File: src/rtl/mii_tx_pkg.sv
// Shared types and constants for the MII transmit frame scheduler.
package mii_tx_pkg;

  typedef enum logic [2:0] {
    IDLE,
    PRE,
    DATA,
    DRAIN,
    IFG
  } tx_state_e;

  localparam logic [3:0] MII_PREAMBLE_NIB   = 4'h5;
  localparam logic [3:0] MII_SFD_NIB        = 4'hD;
  localparam int         IFG_NIBBLES        = 24;
  localparam int         PREAMBLE_NIBBLES   = 15;

  // Wide enough for the longer of the IFG count and preamble+SFD count.
  function automatic int cnt_width(input int ifg, input int pre);
    int m;
    m = (ifg > pre + 1) ? ifg : pre + 1;
    return $clog2(m + 1);
  endfunction

endpackage

File: src/rtl/mii_rr_arb2.sv
// Two-requester round-robin grant; the last-grant register only moves when a frame is started.
module mii_rr_arb2 (
  input  logic       clk,
  input  logic       rst,
  input  logic [1:0] req,
  input  logic       update,
  output logic       gnt,
  output logic       last_gnt
);

  // On a tie the source not served last wins; a lone request always wins.
  always_comb begin
    gnt = req[1];
    if (req == 2'b11) gnt = ~last_gnt;
  end

  always_ff @(posedge clk or posedge rst) begin
    if (rst)         last_gnt <= 1'b1;
    else if (update) last_gnt <= gnt;
  end

endmodule

File: src/rtl/mii_tx_arbiter.sv
// Frame-level round-robin scheduler driving the MAC-side MII transmit port from two nibble sources.
module mii_tx_arbiter
  import mii_tx_pkg::*;
#(
  parameter int IFG_NIBBLES      = mii_tx_pkg::IFG_NIBBLES,
  parameter int PREAMBLE_NIBBLES = mii_tx_pkg::PREAMBLE_NIBBLES
) (
  input  logic       mac_mii_txc,
  input  logic       mac_mii_txrst,
  input  logic       src0_valid,
  output logic       src0_ready,
  input  logic [3:0] src0_data,
  input  logic       src0_last,
  input  logic       src0_err,
  input  logic       src1_valid,
  output logic       src1_ready,
  input  logic [3:0] src1_data,
  input  logic       src1_last,
  input  logic       src1_err,
  output logic       mac_mii_txen,
  output logic       mac_mii_txer,
  output logic [3:0] mac_mii_txd,
  output logic       busy,
  output logic       grant_id
);

  localparam int            CW       = cnt_width(IFG_NIBBLES, PREAMBLE_NIBBLES);
  localparam logic [CW-1:0] PRE_LAST = CW'(PREAMBLE_NIBBLES - 1);
  localparam logic [CW-1:0] IFG_LAST = CW'(IFG_NIBBLES - 1);

  tx_state_e     state, state_nxt;
  logic [CW-1:0] cnt, cnt_nxt;
  logic          txen_nxt, txer_nxt;
  logic [3:0]    txd_nxt;
  logic          arb_gnt, start;
  logic          sel_valid, sel_last, sel_err;
  logic [3:0]    sel_data;

  assign start = (state == IDLE) && (src0_valid || src1_valid);

  mii_rr_arb2 u_arb (
    .clk      (mac_mii_txc),
    .rst      (mac_mii_txrst),
    .req      ({src1_valid, src0_valid}),
    .update   (start),
    .gnt      (arb_gnt),
    .last_gnt (grant_id)
  );

  // grant_id is stable for the whole frame, so it doubles as the data mux select.
  assign sel_valid = grant_id ? src1_valid : src0_valid;
  assign sel_data  = grant_id ? src1_data  : src0_data;
  assign sel_last  = grant_id ? src1_last  : src0_last;
  assign sel_err   = grant_id ? src1_err   : src0_err;

  assign src0_ready = ((state == DATA) || (state == DRAIN)) && !grant_id;
  assign src1_ready = ((state == DATA) || (state == DRAIN)) &&  grant_id;
  assign busy       = (state != IDLE);

  always_comb begin
    state_nxt = state;
    cnt_nxt   = cnt;
    txen_nxt  = 1'b0;
    txer_nxt  = 1'b0;
    txd_nxt   = 4'h0;
    case (state)
      IDLE: if (start) begin
        state_nxt = PRE;
        cnt_nxt   = '0;
        txen_nxt  = 1'b1;
        txd_nxt   = MII_PREAMBLE_NIB;
      end
      PRE: begin
        txen_nxt = 1'b1;
        if (cnt == PRE_LAST) begin
          txd_nxt   = MII_SFD_NIB;
          state_nxt = DATA;
        end else begin
          txd_nxt = MII_PREAMBLE_NIB;
          cnt_nxt = cnt + CW'(1);
        end
      end
      DATA: begin
        txen_nxt = 1'b1;
        if (sel_valid) begin
          txd_nxt  = sel_data;
          txer_nxt = sel_err;
          if (sel_last) begin
            state_nxt = IFG;
            cnt_nxt   = '0;
          end
        end else begin
          // Underrun: poison the frame with one error nibble, then swallow the rest.
          txer_nxt  = 1'b1;
          state_nxt = DRAIN;
        end
      end
      DRAIN: if (sel_valid && sel_last) begin
        state_nxt = IFG;
        cnt_nxt   = '0;
      end
      IFG: begin
        if (cnt == IFG_LAST) state_nxt = IDLE;
        else                 cnt_nxt   = cnt + CW'(1);
      end
      default: state_nxt = IDLE;
    endcase
  end

  always_ff @(posedge mac_mii_txc or posedge mac_mii_txrst) begin
    if (mac_mii_txrst) begin
      state        <= IDLE;
      cnt          <= '0;
      mac_mii_txen <= 1'b0;
      mac_mii_txer <= 1'b0;
      mac_mii_txd  <= 4'h0;
    end else begin
      state        <= state_nxt;
      cnt          <= cnt_nxt;
      mac_mii_txen <= txen_nxt;
      mac_mii_txer <= txer_nxt;
      mac_mii_txd  <= txd_nxt;
    end
  end

endmodule

File: config.mk
export PLATFORM = asap7
export DESIGN_NAME = mii_tx_arbiter
export DESIGN_NICKNAME = d
export VERILOG_FILES = /design/src/rtl/mii_tx_pkg.sv /design/src/rtl/mii_rr_arb2.sv /design/src/rtl/mii_tx_arbiter.sv
export SDC_FILE = /design/constraint.sdc
export NUM_CORES = 1
export LEC_CHECK = 0
export BUFFER_PORTS_ARGS = -buffer_cell BUFx4_ASAP7_75t_R
export CORE_ASPECT_RATIO = 1.1
export CORE_MARGIN = 1
export CORE_UTILIZATION = 49
export CORNER = WC
export DETAILED_ROUTE_END_ITERATION = 10
export GPL_ROUTABILITY_DRIVEN = 0
export HOLD_SLACK_MARGIN = 10.0
export PLACE_DENSITY = 0.77
export SLEW_MARGIN = 20
export SYNTH_ARGS = -nofsm -noshare
export SYNTH_HDL_FRONTEND = slang
export SYNTH_SLANG_ARGS = --single-unit
File: constraint.sdc
# times in ps, capacitances in fF
create_clock -name mac_mii_txc -period 380 [get_ports mac_mii_txc]
set_input_delay 19 -clock mac_mii_txc [delete_from_list [all_inputs] [get_ports mac_mii_txc]]
set_output_delay 19 -clock mac_mii_txc [all_outputs]
set_load 5 [all_outputs]
==> results of run 1 <==
cell usage in the layout (no fill, tap or decap), types with 3 or more instances in the layout:
master	instances
AO21x1	11
OR3x1	6
BUFx4	25
OAI21x1	4
NAND2x1	8
BUFx2	24
AND2x2	9
DFFASRHQNx1	15
AND3x1	11
INVx1	17
AOI22x1	3
TIEHIx1	15
layer usage:
layer  vias to the layer above  global-route usage  part of all wire
M2                         682               0.148              0.33
M6                           0                   0                 0
M4                          21              0.0205             0.085
M5                           0              0.0244             0.066
M1                         499                   -                 -
M3                          78               0.152              0.51
M7                           -                   0                 0
worst max path at each step:
stage | from | to | slack, ps | cells after the start
floorplan | cnt[0] | state[1] | -15 | 6
global placement | state[1] | cnt[1] | 13 | 5
detailed placement | state[2] | cnt[1] | 12 | 5
CTS | state[1] | busy | 2 | 4
global route | state[1] | busy | -4 | 4
finish | state[1] | busy | 7 | 4
registers in the layout (all words and copies together) (netlist names):
register	cells
u_arb.last_gnt	1
mac_mii_txer	1
mac_mii_txen	1
mac_mii_txd	4
cnt	5
state	3
report_power, final:
group | internal, uW | leakage [uW] | total (uW) | switching [uW]
Combinational | 93.1 | 0.182 | 191 | 97.9
Sequential | 51.3 | 0.0323 | 60.7 | 9.38
Clock | 14.9 | 0.00707 | 27.5 | 12.6
Total | 159 | 0.221 | 279 | 120
cells by family (layout without fill, tap and decap cells):
group,after synthesis,in the layout
compound gates,30,30
xor+xnor,1,1
buf+inv,26,73
flops,15,15
other cells,1,15
simple gates,43,43
repair_timing:
action / 4_1_cts / 5_1_grt
endpoints found under the hold margin: 9 / 0
setup endpoints to repair: 1 / 5
gates resized for setup: 0 / 3
setup buffers: 2 / 1
hold buffers: 2 / 0
pin swaps: 0 / 5
cloned: 0 / 0
final cells by class:
type                    instances  area [um2]  share of cell area
tie cells                      15       0.656              0.0313
clock buffers                   4       0.423              0.0201
well taps                      42        1.22              0.0583
multi-input cells              74        7.60               0.362
repair buffers                 50        4.55               0.217
flip-flops and latches         15        5.69               0.271
inverters                      19       0.860              0.0410
metrics by stage:
stage	power [uW]	hold WS (ps)	util	TNS (ps)	cell area (um2)
after floorplan	204	37.6	-	-44.5	15.4
after global placement	244	72.3	0.683	0	20.1
after detailed placement	246	74.7	0.683	0	20.1
after CTS	277	14.8	0.710	0	20.9
after global routing	290	14.8	0.714	-4.39	21.0
final	279	14.6	0.714	0	21.0
critical path, stage by stage (launching register included):
cell and delay, ps:
DFFASRHQNx1 126, BUFx3 47, AND3x2 48, INVx1 18
BUFx4 49
==> results.md, run 1 <==
* IR drop worst, VDD at 0.00767 V
* Worst-path fanout max at 6
* Reg2Reg Setup Slack at 10 ps
* Seq/Total Area, Yosys at 0.385
* N_diodes at 0
* Layout Skew at 4.99 ps
* Post-synthesis adder-cell area fraction at 0
* Worst reg2reg path startpoint: state[1]
* WL M2 at 105 um
* IO Count at 26
* Cell count after synthesis at 116
* Largest family of logic cells by synthesized area: simple AND/OR/NAND/NOR gates
* Post-Route WL at 316 um
* Gr usage total at 0.0710
* First DRT Iteration DRCs at 54
* Area share of the largest cell type after synthesis at 0.385
* Netlist cell types at 31
* Mapped Area at 14.8 um2
* Post-synth top flop: DFFASRHQNx1
* Chip height at 7.76 um
* Period utilisation layout at 0.982
* Yosys reg bits at 15
* DR WL/cell at 1.44 um
* Count leader, synth: INVx1
* Unrepaired setup endpoints after global routing: yes
* Vias at 1280
* # fillers at 156
* M4 wire length at 27 um
* Nets@finish at 194
* # port buffers at 25
* Initial Util at 0.503
* CTS tree: done
* Worst setup SP type: flip-flop
* DR WL M3 at 161 um
* Die Wd at 7.23 um
* Largest net degree at the start of global routing at 11
* H-tree levels at 1
* Syn_area_per_cell at 0.127 um2
* Grt ovf at 0
* Slew Limit Fails at 0
* Final min period at 373 ps
* DRT Pass-1 Iters at 2
* Residual DRC at 0
* Die area at 56.1 um2
* Number of max-cap violations at 0
* Hold WC Path Type: in2reg
* P per Cell Area at 13300 nW/um2
* Worst EP required at 361 ps
* DP HPWL at 256 um
* Area leader, netlist: DFFASRHQNx1
* Crit Path Class: reg2out
* Xor and xnor area share after synthesis at 0.0109
* Outcome: completed
* Highest Clock Rate at 2680 MHz
* Rows at 21
* Area delta synth->final at 42.1%
* Share of post-route cells with drive strength above 1 at 0.429
* Clock buffer depth at 2
* Area contributors post-synth: DFFASRHQNx1 38%, AND3x1 7.1%, AO21x1 6.5%
* Slew @ Worst Pin at 151 ps
* CTS sink cnt at 15
* Layout Cells excl Fill at 219
* Yosys warns at 1
* Number of buffers created by CTS at 3
* R2R cell count at 5
* Synth async-reset ratio at 1.00
* ANT nets after route at 0
* WHS Endpoint: mac_mii_txd[1]
* Leak at 0.221 uW
* Worst hold stages at 3
* Clk Tree Root Cell: BUFx2
* Reg-to-reg endpoint: state[0]
* Synth top cells by count: 18 x INVx1, 15 x DFFASRHQNx1, 12 x AND3x1
* Worst-skew pair later-pin latency at 65 ps
* Arrival time worst endpoint at 354 ps
* Slew HR at 0.528
* Global-route wire length before repair at 508 um
* Worst Setup End Kind: primary output
* Hold Crit Start: src1_data[1]
* Number of global-route vias before repair at 1236
* Pre-CTS WS at 11.5 ps
* Compound-Gate Fraction of Synth Area at 0.236
* Final Worst Setup Slack at 6.84 ps
* Hold Violations, Final at 0
* CORE AREA at 29.4 um2
* Simple logic cell fraction of the synthesized area at 0.267
* Clock slew at reported path FFs at 45 ps
* Placed Cells at 210
* Routed vias/inst at 5.84
* Final setup violating endpoints at 0
Note: power is estimated with default switching activity, not from simulation.
==> run 2: changes to the inputs <==
--- a/config.mk
+++ b/config.mk
@@ -17,4 +17,6 @@
 export SLEW_MARGIN = 20
 export SYNTH_ARGS = -nofsm -noshare
 export SYNTH_HDL_FRONTEND = slang
+export SYNTH_HIERARCHICAL = 1
+export SYNTH_MINIMUM_KEEP_SIZE = 0
 export SYNTH_SLANG_ARGS = --single-unit
==> run 2 against run 1 <==
Net effect: clock skew rose by 0.64 ps; register-to-register slack got worse by 10 ps; routed wire length rose by 3.5%; area after synthesis rose by 5.5%; total power fell by 1.7%; core utilization fell by 0.19 points; sequential share of layout area fell by 0.75 points; critical path type is now reg2reg; sequential power fell by 9.1%; clock power fell by 27%; critical endpoint is now cnt[1]; synthesized cell count rose by 8.6%.
==> results.md, run 2 <==
* Mapped Area at 15.6 um2 (+5.5%)
* Leak at 0.240 uW (+8.6%)
* Hold Crit Start: src0_data[1]
* First DRT Iteration DRCs at 25 (-54%)
* N_diodes at 0 (unchanged)
* Area delta synth->final at 38.5%
* Worst hold stages at 3 (unchanged)
* Reg-to-reg endpoint: cnt[1]
* Number of buffers created by CTS at 3 (unchanged)
* Yosys warns at 33 (+32)
* Unrepaired setup endpoints after global routing: yes
* Final setup violating endpoints at 0 (unchanged)
* Slew HR at 0.389 (-0.139)
* Clock buffer depth at 2 (unchanged)
* Area leader, netlist: DFFASRHQNx1
* Worst EP required at 421 ps (+60 ps)
* H-tree levels at 1 (unchanged)
* CTS sink cnt at 15 (unchanged)
* Worst setup SP type: flip-flop
* Routed vias/inst at 5.72 (-2.1%)
* Residual DRC at 0 (unchanged)
* M3 usage at 0.156 (+0.00364)
* Worst reg2reg path startpoint: cnt[2]
* Die Wd at 7.38 um (+2.0%)
* Area share of the largest cell type after synthesis at 0.365 (-0.0202)
* Biggest regs: cnt (5), mac_mii_txd (4), state (3)
* P per Cell Area at 12700 nW/um2 (-4.4%)
* Initial Util at 0.514 (+0.0117)
* DR WL/cell at 1.42 um (-1.9%)
* Hold Violations, Final at 0 (unchanged)
* # port buffers at 25 (unchanged)
* Max reg flops at 5 (unchanged)
* Hold WC Path Type: in2reg
* Critical Path Max Stage Delay at 112 ps (-14 ps)
* Rows at 21 (unchanged)
* Placed Area at 20.7 um2 (+2.9%)
* M2 Use GR at 0.161 (+0.0127)
* Busiest layer in global routing: M2
* Highest Clock Rate at 2630 MHz (-1.8%)
* Cell count after synthesis at 126 (+8.6%)
* Clk Tree Root Cell: BUFx2
* Worst-skew pair later-pin latency at 64 ps (about the same)
* Reg2Reg Setup Slack at 0.1 ps (-10 ps)
* CORE AREA at 30.3 um2 (+3.1%)
* Gr usage total at 0.0756 (+0.00460)
* IR drop worst, VDD at 0.00663 V (-14%)
* Slew Limit Fails at 0 (unchanged)
* Worst-path fanout max at 7 (+1)
* Die area at 58.4 um2 (+4.1%)
* Global-route wire length before repair at 555 um (+9.3%)
* Chip height at 7.92 um (+2.0%)
* Netlist cell types at 30 (-3.2%)
* Nets@finish at 206 (+6.2%)
* Layout Skew at 5.63 ps (+0.644 ps)
* Seq/Total Area, Yosys at 0.365 (-0.0202)
* M4 Track Usage GR at 0.0231 (+0.00265)
* Post-Route WL at 327 um (+3.5%)
* Share of post-route cells with drive strength above 1 at 0.455 (+0.0256)
* Largest reg by FF count: cnt
* Worst Setup End Kind: flip-flop
* Syn_area_per_cell at 0.124 um2 (-2.9%)
* CTS tree: done
* Outcome: completed
* Period utilisation layout at 1.00 (+0.0177)
* IO Count at 26 (unchanged)
* Fin Hold WS at 14.9 ps (+0.287 ps)
* Worst-path cell chain: OR3x1 > OA33x2 > OA22x2 > OA211x2 > OAI21x1
* Number of max-cap violations at 0 (unchanged)
* Arrival time worst endpoint at 421 ps (+67 ps)
* Final min period at 380 ps (+6.72 ps)
* ANT nets after route at 0 (unchanged)
* Yosys reg bits at 15 (unchanged)
* Post-route cell area at 21.6 um2 (+2.8%)
* Crit Path Class: reg2reg
* DRT Pass-1 Iters at 2 (unchanged)
* Commonest non-fill, non-tap cell in the layout: BUFx2
* Slowest cell on crit path: DFFASRHQNx1
* Count leader, synth: INVx1
* WHS Endpoint: mac_mii_txd[1]
* Post-synth top flop: DFFASRHQNx1
* DP HPWL at 265 um (+3.6%)
* Synth top cells by count: 21 x INVx1, 15 x DFFASRHQNx1, 13 x AO21x1
* Clock slew at reported path FFs at 44 ps (about the same)
* R2R cell count at 5 (unchanged)
* Commonest non-fill, non-tap cells in the layout: 28 x BUFx2, 25 x BUFx4, 19 x INVx1
* Synth async-reset ratio at 1.00 (unchanged)
* Area contributors post-synth: DFFASRHQNx1 36%, AO21x1 7.3%, INVx1 5.9%
* Largest net degree at the start of global routing at 15 (+4)
* Critical path buffers and inverters at 0 (-3)
* Crit path from: cnt[2]
* Number of global-route vias before repair at 1298 (+5.0%)
* Slew @ Worst Pin at 196 ps (+44.4 ps)
* Grt ovf at 0 (unchanged)
* CP top delay family: compound AO/OA/AOI/OAI gates
* Vias at 1322 (+3.3%)
## run 2: cell types whose count changed after synthesis, moves of 3 or more
cell     change
AND3x1       -6
AOI22x1      -3
INVx1        +3
OA211x2      +3
## run 2: how the worst max path moves through the flow
stage          endpoint  cells past startpoint
6_report         cnt[1]                      5
5_1_grt          cnt[3]                      6
4_1_cts          cnt[0]                      7
3_5_place_dp     cnt[0]                      7
3_3_place_gp     cnt[1]                      5
2_1_floorplan    cnt[1]                      8
## run 2: cell families (layout without fill, tap and decap cells)
logic type	count (synthesis)	in the layout	synth area share
xor gates and xnor gates	1	1	0.0103
AOI/OAI and AO/OA	35	35	0.242
and+or+nand+nor	44	44	0.262
DFF	15	15	0.365
buffers and inverters	29	79	0.115
other	2	15	0.00561
## run 2: layout make-up
cell class                 count  area [um2]
tie                           15       0.656
sequential                    15        5.69
tap                           42        1.22
multi-input combinational     80        8.02
timing repair buffer          54        4.74
clock buffer                   4       0.292
inverter                      21       0.977
fill                         166        8.72
## run 2: worst min-delay path: stages
cell    delay [ps]
BUFx4           34
AO21x1          31
AND3x1          23
## run 2: metal layers
metal | wire length [um] | vias up
M1 | - | 531
M2 | 111 | 702
M3 | 169 | 74
M4 | 30 | 15
M5 | 15 | 0
M6 | 0 | 0
M7 | 0 | -
## run 2: report_power, final
part	internal, uW	switching (uW)
registers	48.9	6.27
logic	96.4	103
clock network	8.33	11.9
total	154	121
## run 2: metrics by stage
stage	instances	total power (uW)	utilization	setup TNS, ps	worst slack [ps]
floorplan	139	213	-	-164	-47.2
finish	231	275	0.712	0	0.122
global route	231	285	0.712	-29.5	-8.05
detailed placement	219	249	0.682	0	2.06
CTS	227	269	0.701	0	0.522
global placement	219	247	0.682	0	6.73
## run 2: repair_timing
action	CTS	global route
endpoints found under the hold margin	9	0
setup buffers	0	4
hold buffers	4	0
resized for setup	0	3
setup endpoints to repair	0	7
==> run 3: changes to the inputs <==
--- a/config.mk
+++ b/config.mk
@@ -8,12 +8,12 @@
 export BUFFER_PORTS_ARGS = -buffer_cell BUFx4_ASAP7_75t_R
 export CORE_ASPECT_RATIO = 1.1
 export CORE_MARGIN = 1
-export CORE_UTILIZATION = 49
+export CORE_UTILIZATION = 51
 export CORNER = WC
 export DETAILED_ROUTE_END_ITERATION = 10
 export GPL_ROUTABILITY_DRIVEN = 0
 export HOLD_SLACK_MARGIN = 10.0
-export PLACE_DENSITY = 0.77
+export PLACE_DENSITY = 0.76
 export SLEW_MARGIN = 20
 export SYNTH_ARGS = -nofsm -noshare
 export SYNTH_HDL_FRONTEND = slang
==> constraint.sdc (replaced) <==
# times in ps, capacitances in fF
create_clock -name mac_mii_txc -period 490 [get_ports mac_mii_txc]
set_input_delay 24.5 -clock mac_mii_txc [delete_from_list [all_inputs] [get_ports mac_mii_txc]]
set_output_delay 24.5 -clock mac_mii_txc [all_outputs]
set_load 5 [all_outputs]
==> run 3 against run 2 <==
Net effect: final cell count is 9.5% lower; critical path depth stayed put; core utilization is 4.4 points lower; largest power group unchanged; largest cell class unchanged.
==> results.md, run 3 (synthesized netlist as in run 2, its figures left out) <==
* Global-route wire length before repair at 503 um (-9.4%)
* Critical path depth at 5 (unchanged)
* Register share of total power at 0.227 (+0.026)
* Net Sw Power at 88.5 uW (-27%)
* Slew HR at 0.410 (+0.0214)
* Leak at 0.205 uW (-15%)
* Largest net degree at the start of global routing at 15 (unchanged)
* Worst Setup End Kind: flip-flop
* ANT nets after route at 0 (unchanged)
* Worst-path cell chain: OR3x1 > OR4x1 > OA21x2 > OA211x2 > OAI21x1
* H-tree levels at 1 (unchanged)
* CTS sink cnt at 15 (unchanged)
* Rows at 21 (unchanged)
* Initial Util at 0.525 (+0.0106)
* CORE AREA at 29.7 um2 (-2.0%)
* Gr usage total at 0.0706 (-0.00495)
* Highest Clock Rate at 2340 MHz (-11%)
* P per Cell Area at 9970 nW/um2 (-22%)
* Worst-skew pair later-pin latency at 63 ps (about the same)
* Critical path buffers and inverters at 0 (unchanged)
* Number of global-route vias before repair at 1205 (-7.2%)
* Final min period at 428 ps (+48.2 ps)
* Arrival time worst endpoint at 459 ps (+38 ps)
* Critical Path Max Stage Delay at 129 ps (+17 ps)
* Slew Limit Fails at 0 (unchanged)
* Residual DRC at 0 (unchanged)
* Biggest regs: cnt (5), mac_mii_txd (4), state (3)
* Final Worst Setup Slack at 62.0 ps (+61.8 ps)
* Number of max-cap violations at 0 (unchanged)
* Layout Skew at 4.99 ps (-0.643 ps)
* # port buffers at 25 (unchanged)
* Fin util at 0.669 (-0.0437)
* WL M2 at 110 um (-0.90%)
* Final TNS setup at 0 ps (unchanged)
* Unrepaired setup endpoints after global routing: no
* Chip height at 7.80 um (-1.5%)
* CP top delay family: compound AO/OA/AOI/OAI gates
* Clk Tree Root Cell: BUFx2
* N_diodes at 0 (unchanged)
* Slew @ Worst Pin at 189 ps (-6.85 ps)
* Nets@finish at 184 (-11%)
* Post-Route WL at 302 um (-7.6%)
* Commonest non-fill, non-tap cells in the layout: 25 x BUFx4, 21 x INVx1, 15 x DFFASRHQNx1, 15 x TIEHIx1, 13 x AO21x1
* Area delta synth->final at 27.4%
* Commonest non-fill, non-tap cell in the layout: BUFx4
* DP HPWL at 242 um (-8.8%)
* Clock Power Share at 0.078 (+0.004)
* IO Count at 26 (unchanged)
* Switching Share at 0.447 (+0.00708)
* Clock slew at reported path FFs at 42 ps (-3 ps)
* Combinational share of power at 0.696 (-0.029)
* DR WL M3 at 149 um (-12%)
* IR drop worst, VDD at 0.00566 V (-15%)
* Outcome: completed
* Uppermost layer routed: M5
* Share of post-route cells with drive strength above 1 at 0.371 (-0.0838)
* Post-CTS Setup Inserts at 0 (unchanged)
* Largest reg by FF count: cnt
* Worst-path fanout max at 6 (-1)
* Final setup violating endpoints at 0 (unchanged)
* Clock buffer depth at 2 (unchanged)
* Worst EP required at 521 ps (+99 ps)
* Vias at 1237 (-6.4%)
* Grt ovf at 0 (unchanged)
* CTS tree: done
* Hold Violations, Final at 0 (unchanged)
* Hold WC Path Type: in2async
* Number of buffers created by CTS at 3 (unchanged)
* Max reg flops at 5 (unchanged)
* Footprint of the multi-input gates at 8.02 um2 (unchanged)
* Sequential standard cell area at 5.69 um2 (unchanged)
* Worst reg2reg path startpoint: cnt[2]
* Die area at 56.7 um2 (-2.9%)
* Worst setup SP type: flip-flop
* First DRT Iteration DRCs at 26 (+4.0%)
* Routed vias/inst at 5.92 (+3.4%)
* Period utilisation layout at 0.874 (-0.126)
* Slowest cell on crit path: DFFASRHQNx1
* M4 wire length at 23 um (-23%)
* Die Wd at 7.27 um (-1.5%)
* Crit path from: cnt[2]
* Pre-CTS WS at 65.6 ps (+63.6 ps)
* DR WL/cell at 1.44 um (+2.1%)
* R2R cell count at 5 (unchanged)
* # fillers at 162 (-2.4%)
* DRT Pass-1 Iters at 2 (unchanged)
* Crit Path Class: reg2reg
* Power Internal at 109 uW (-29%)
==> run 3: changes by cell type in the layout (fill, tap and decap cells not counted), sizes merged <==
| cell | delta |
|---|---|
| BUF | -22 |
==> run 3: area by class of cell <==
cell class	count	share of cell area
clock buffer	4	0.0147
inverter	21	0.0463
multi-input combinational	80	0.404
sequential	15	0.286
tap	42	0.0617
tie	15	0.0330
timing repair buffer	32	0.154
==> run 3: worst min-delay path: stages <==
cell and delay [ps]:
BUFx2 23, BUFx4 38, BUFx2 28, INVx1 13
==> run 3: repair_timing <==
| action | CTS | global route |
|---|---|---|
| hold endpoints to repair | 1 | 0 |
| hold buffers | 2 | 0 |
| gates resized for setup | 0 | 0 |
==> run 3: worst paths after layout <==
path	to	slack [ps]
min in group mac_mii_txc	mac_mii_txer	15
worst min register to register	cnt[3]	96
max in group asynchronous	cnt[1]	407
worst max register to register	cnt[1]	62
worst max-delay path	cnt[1]	62
worst min-delay path	u_arb/last_gnt	13
==> run 3: through the flow <==
| stage | area, um2 | power [uW] | cells | hold slack (ps) |
|---|---|---|---|---|
| 6_report | 19.9 | 198 | 209 | 13.5 |
| 4_1_cts | 19.9 | 198 | 209 | 10.9 |
| 5_1_grt | 19.9 | 206 | 209 | 10.2 |
| 2_1_floorplan | 16.2 | 163 | 139 | -5.55 |
| 3_3_place_gp | 19.4 | 182 | 203 | 35.3 |
| 3_5_place_dp | 19.4 | 183 | 203 | 36.6 |
==> run 3: layer usage <==
layer	up-vias	track usage
M1	487	-
M2	662	0.151
M3	67	0.144
M4	21	0.0159
M5	0	0.0358
M6	0	0
M7	-	0
==> run 3: power by group through the flow <==
stage / registers, uW / logic (uW) / clock network [uW]
global route: 45.5 / 144 / 16.6
detailed placement: 45.7 / 137 / 0
finish: 44.9 / 138 / 15.4
floorplan: 44.6 / 118 / 0
CTS: 44.9 / 138 / 15.8
global placement: 45.4 / 136 / 0
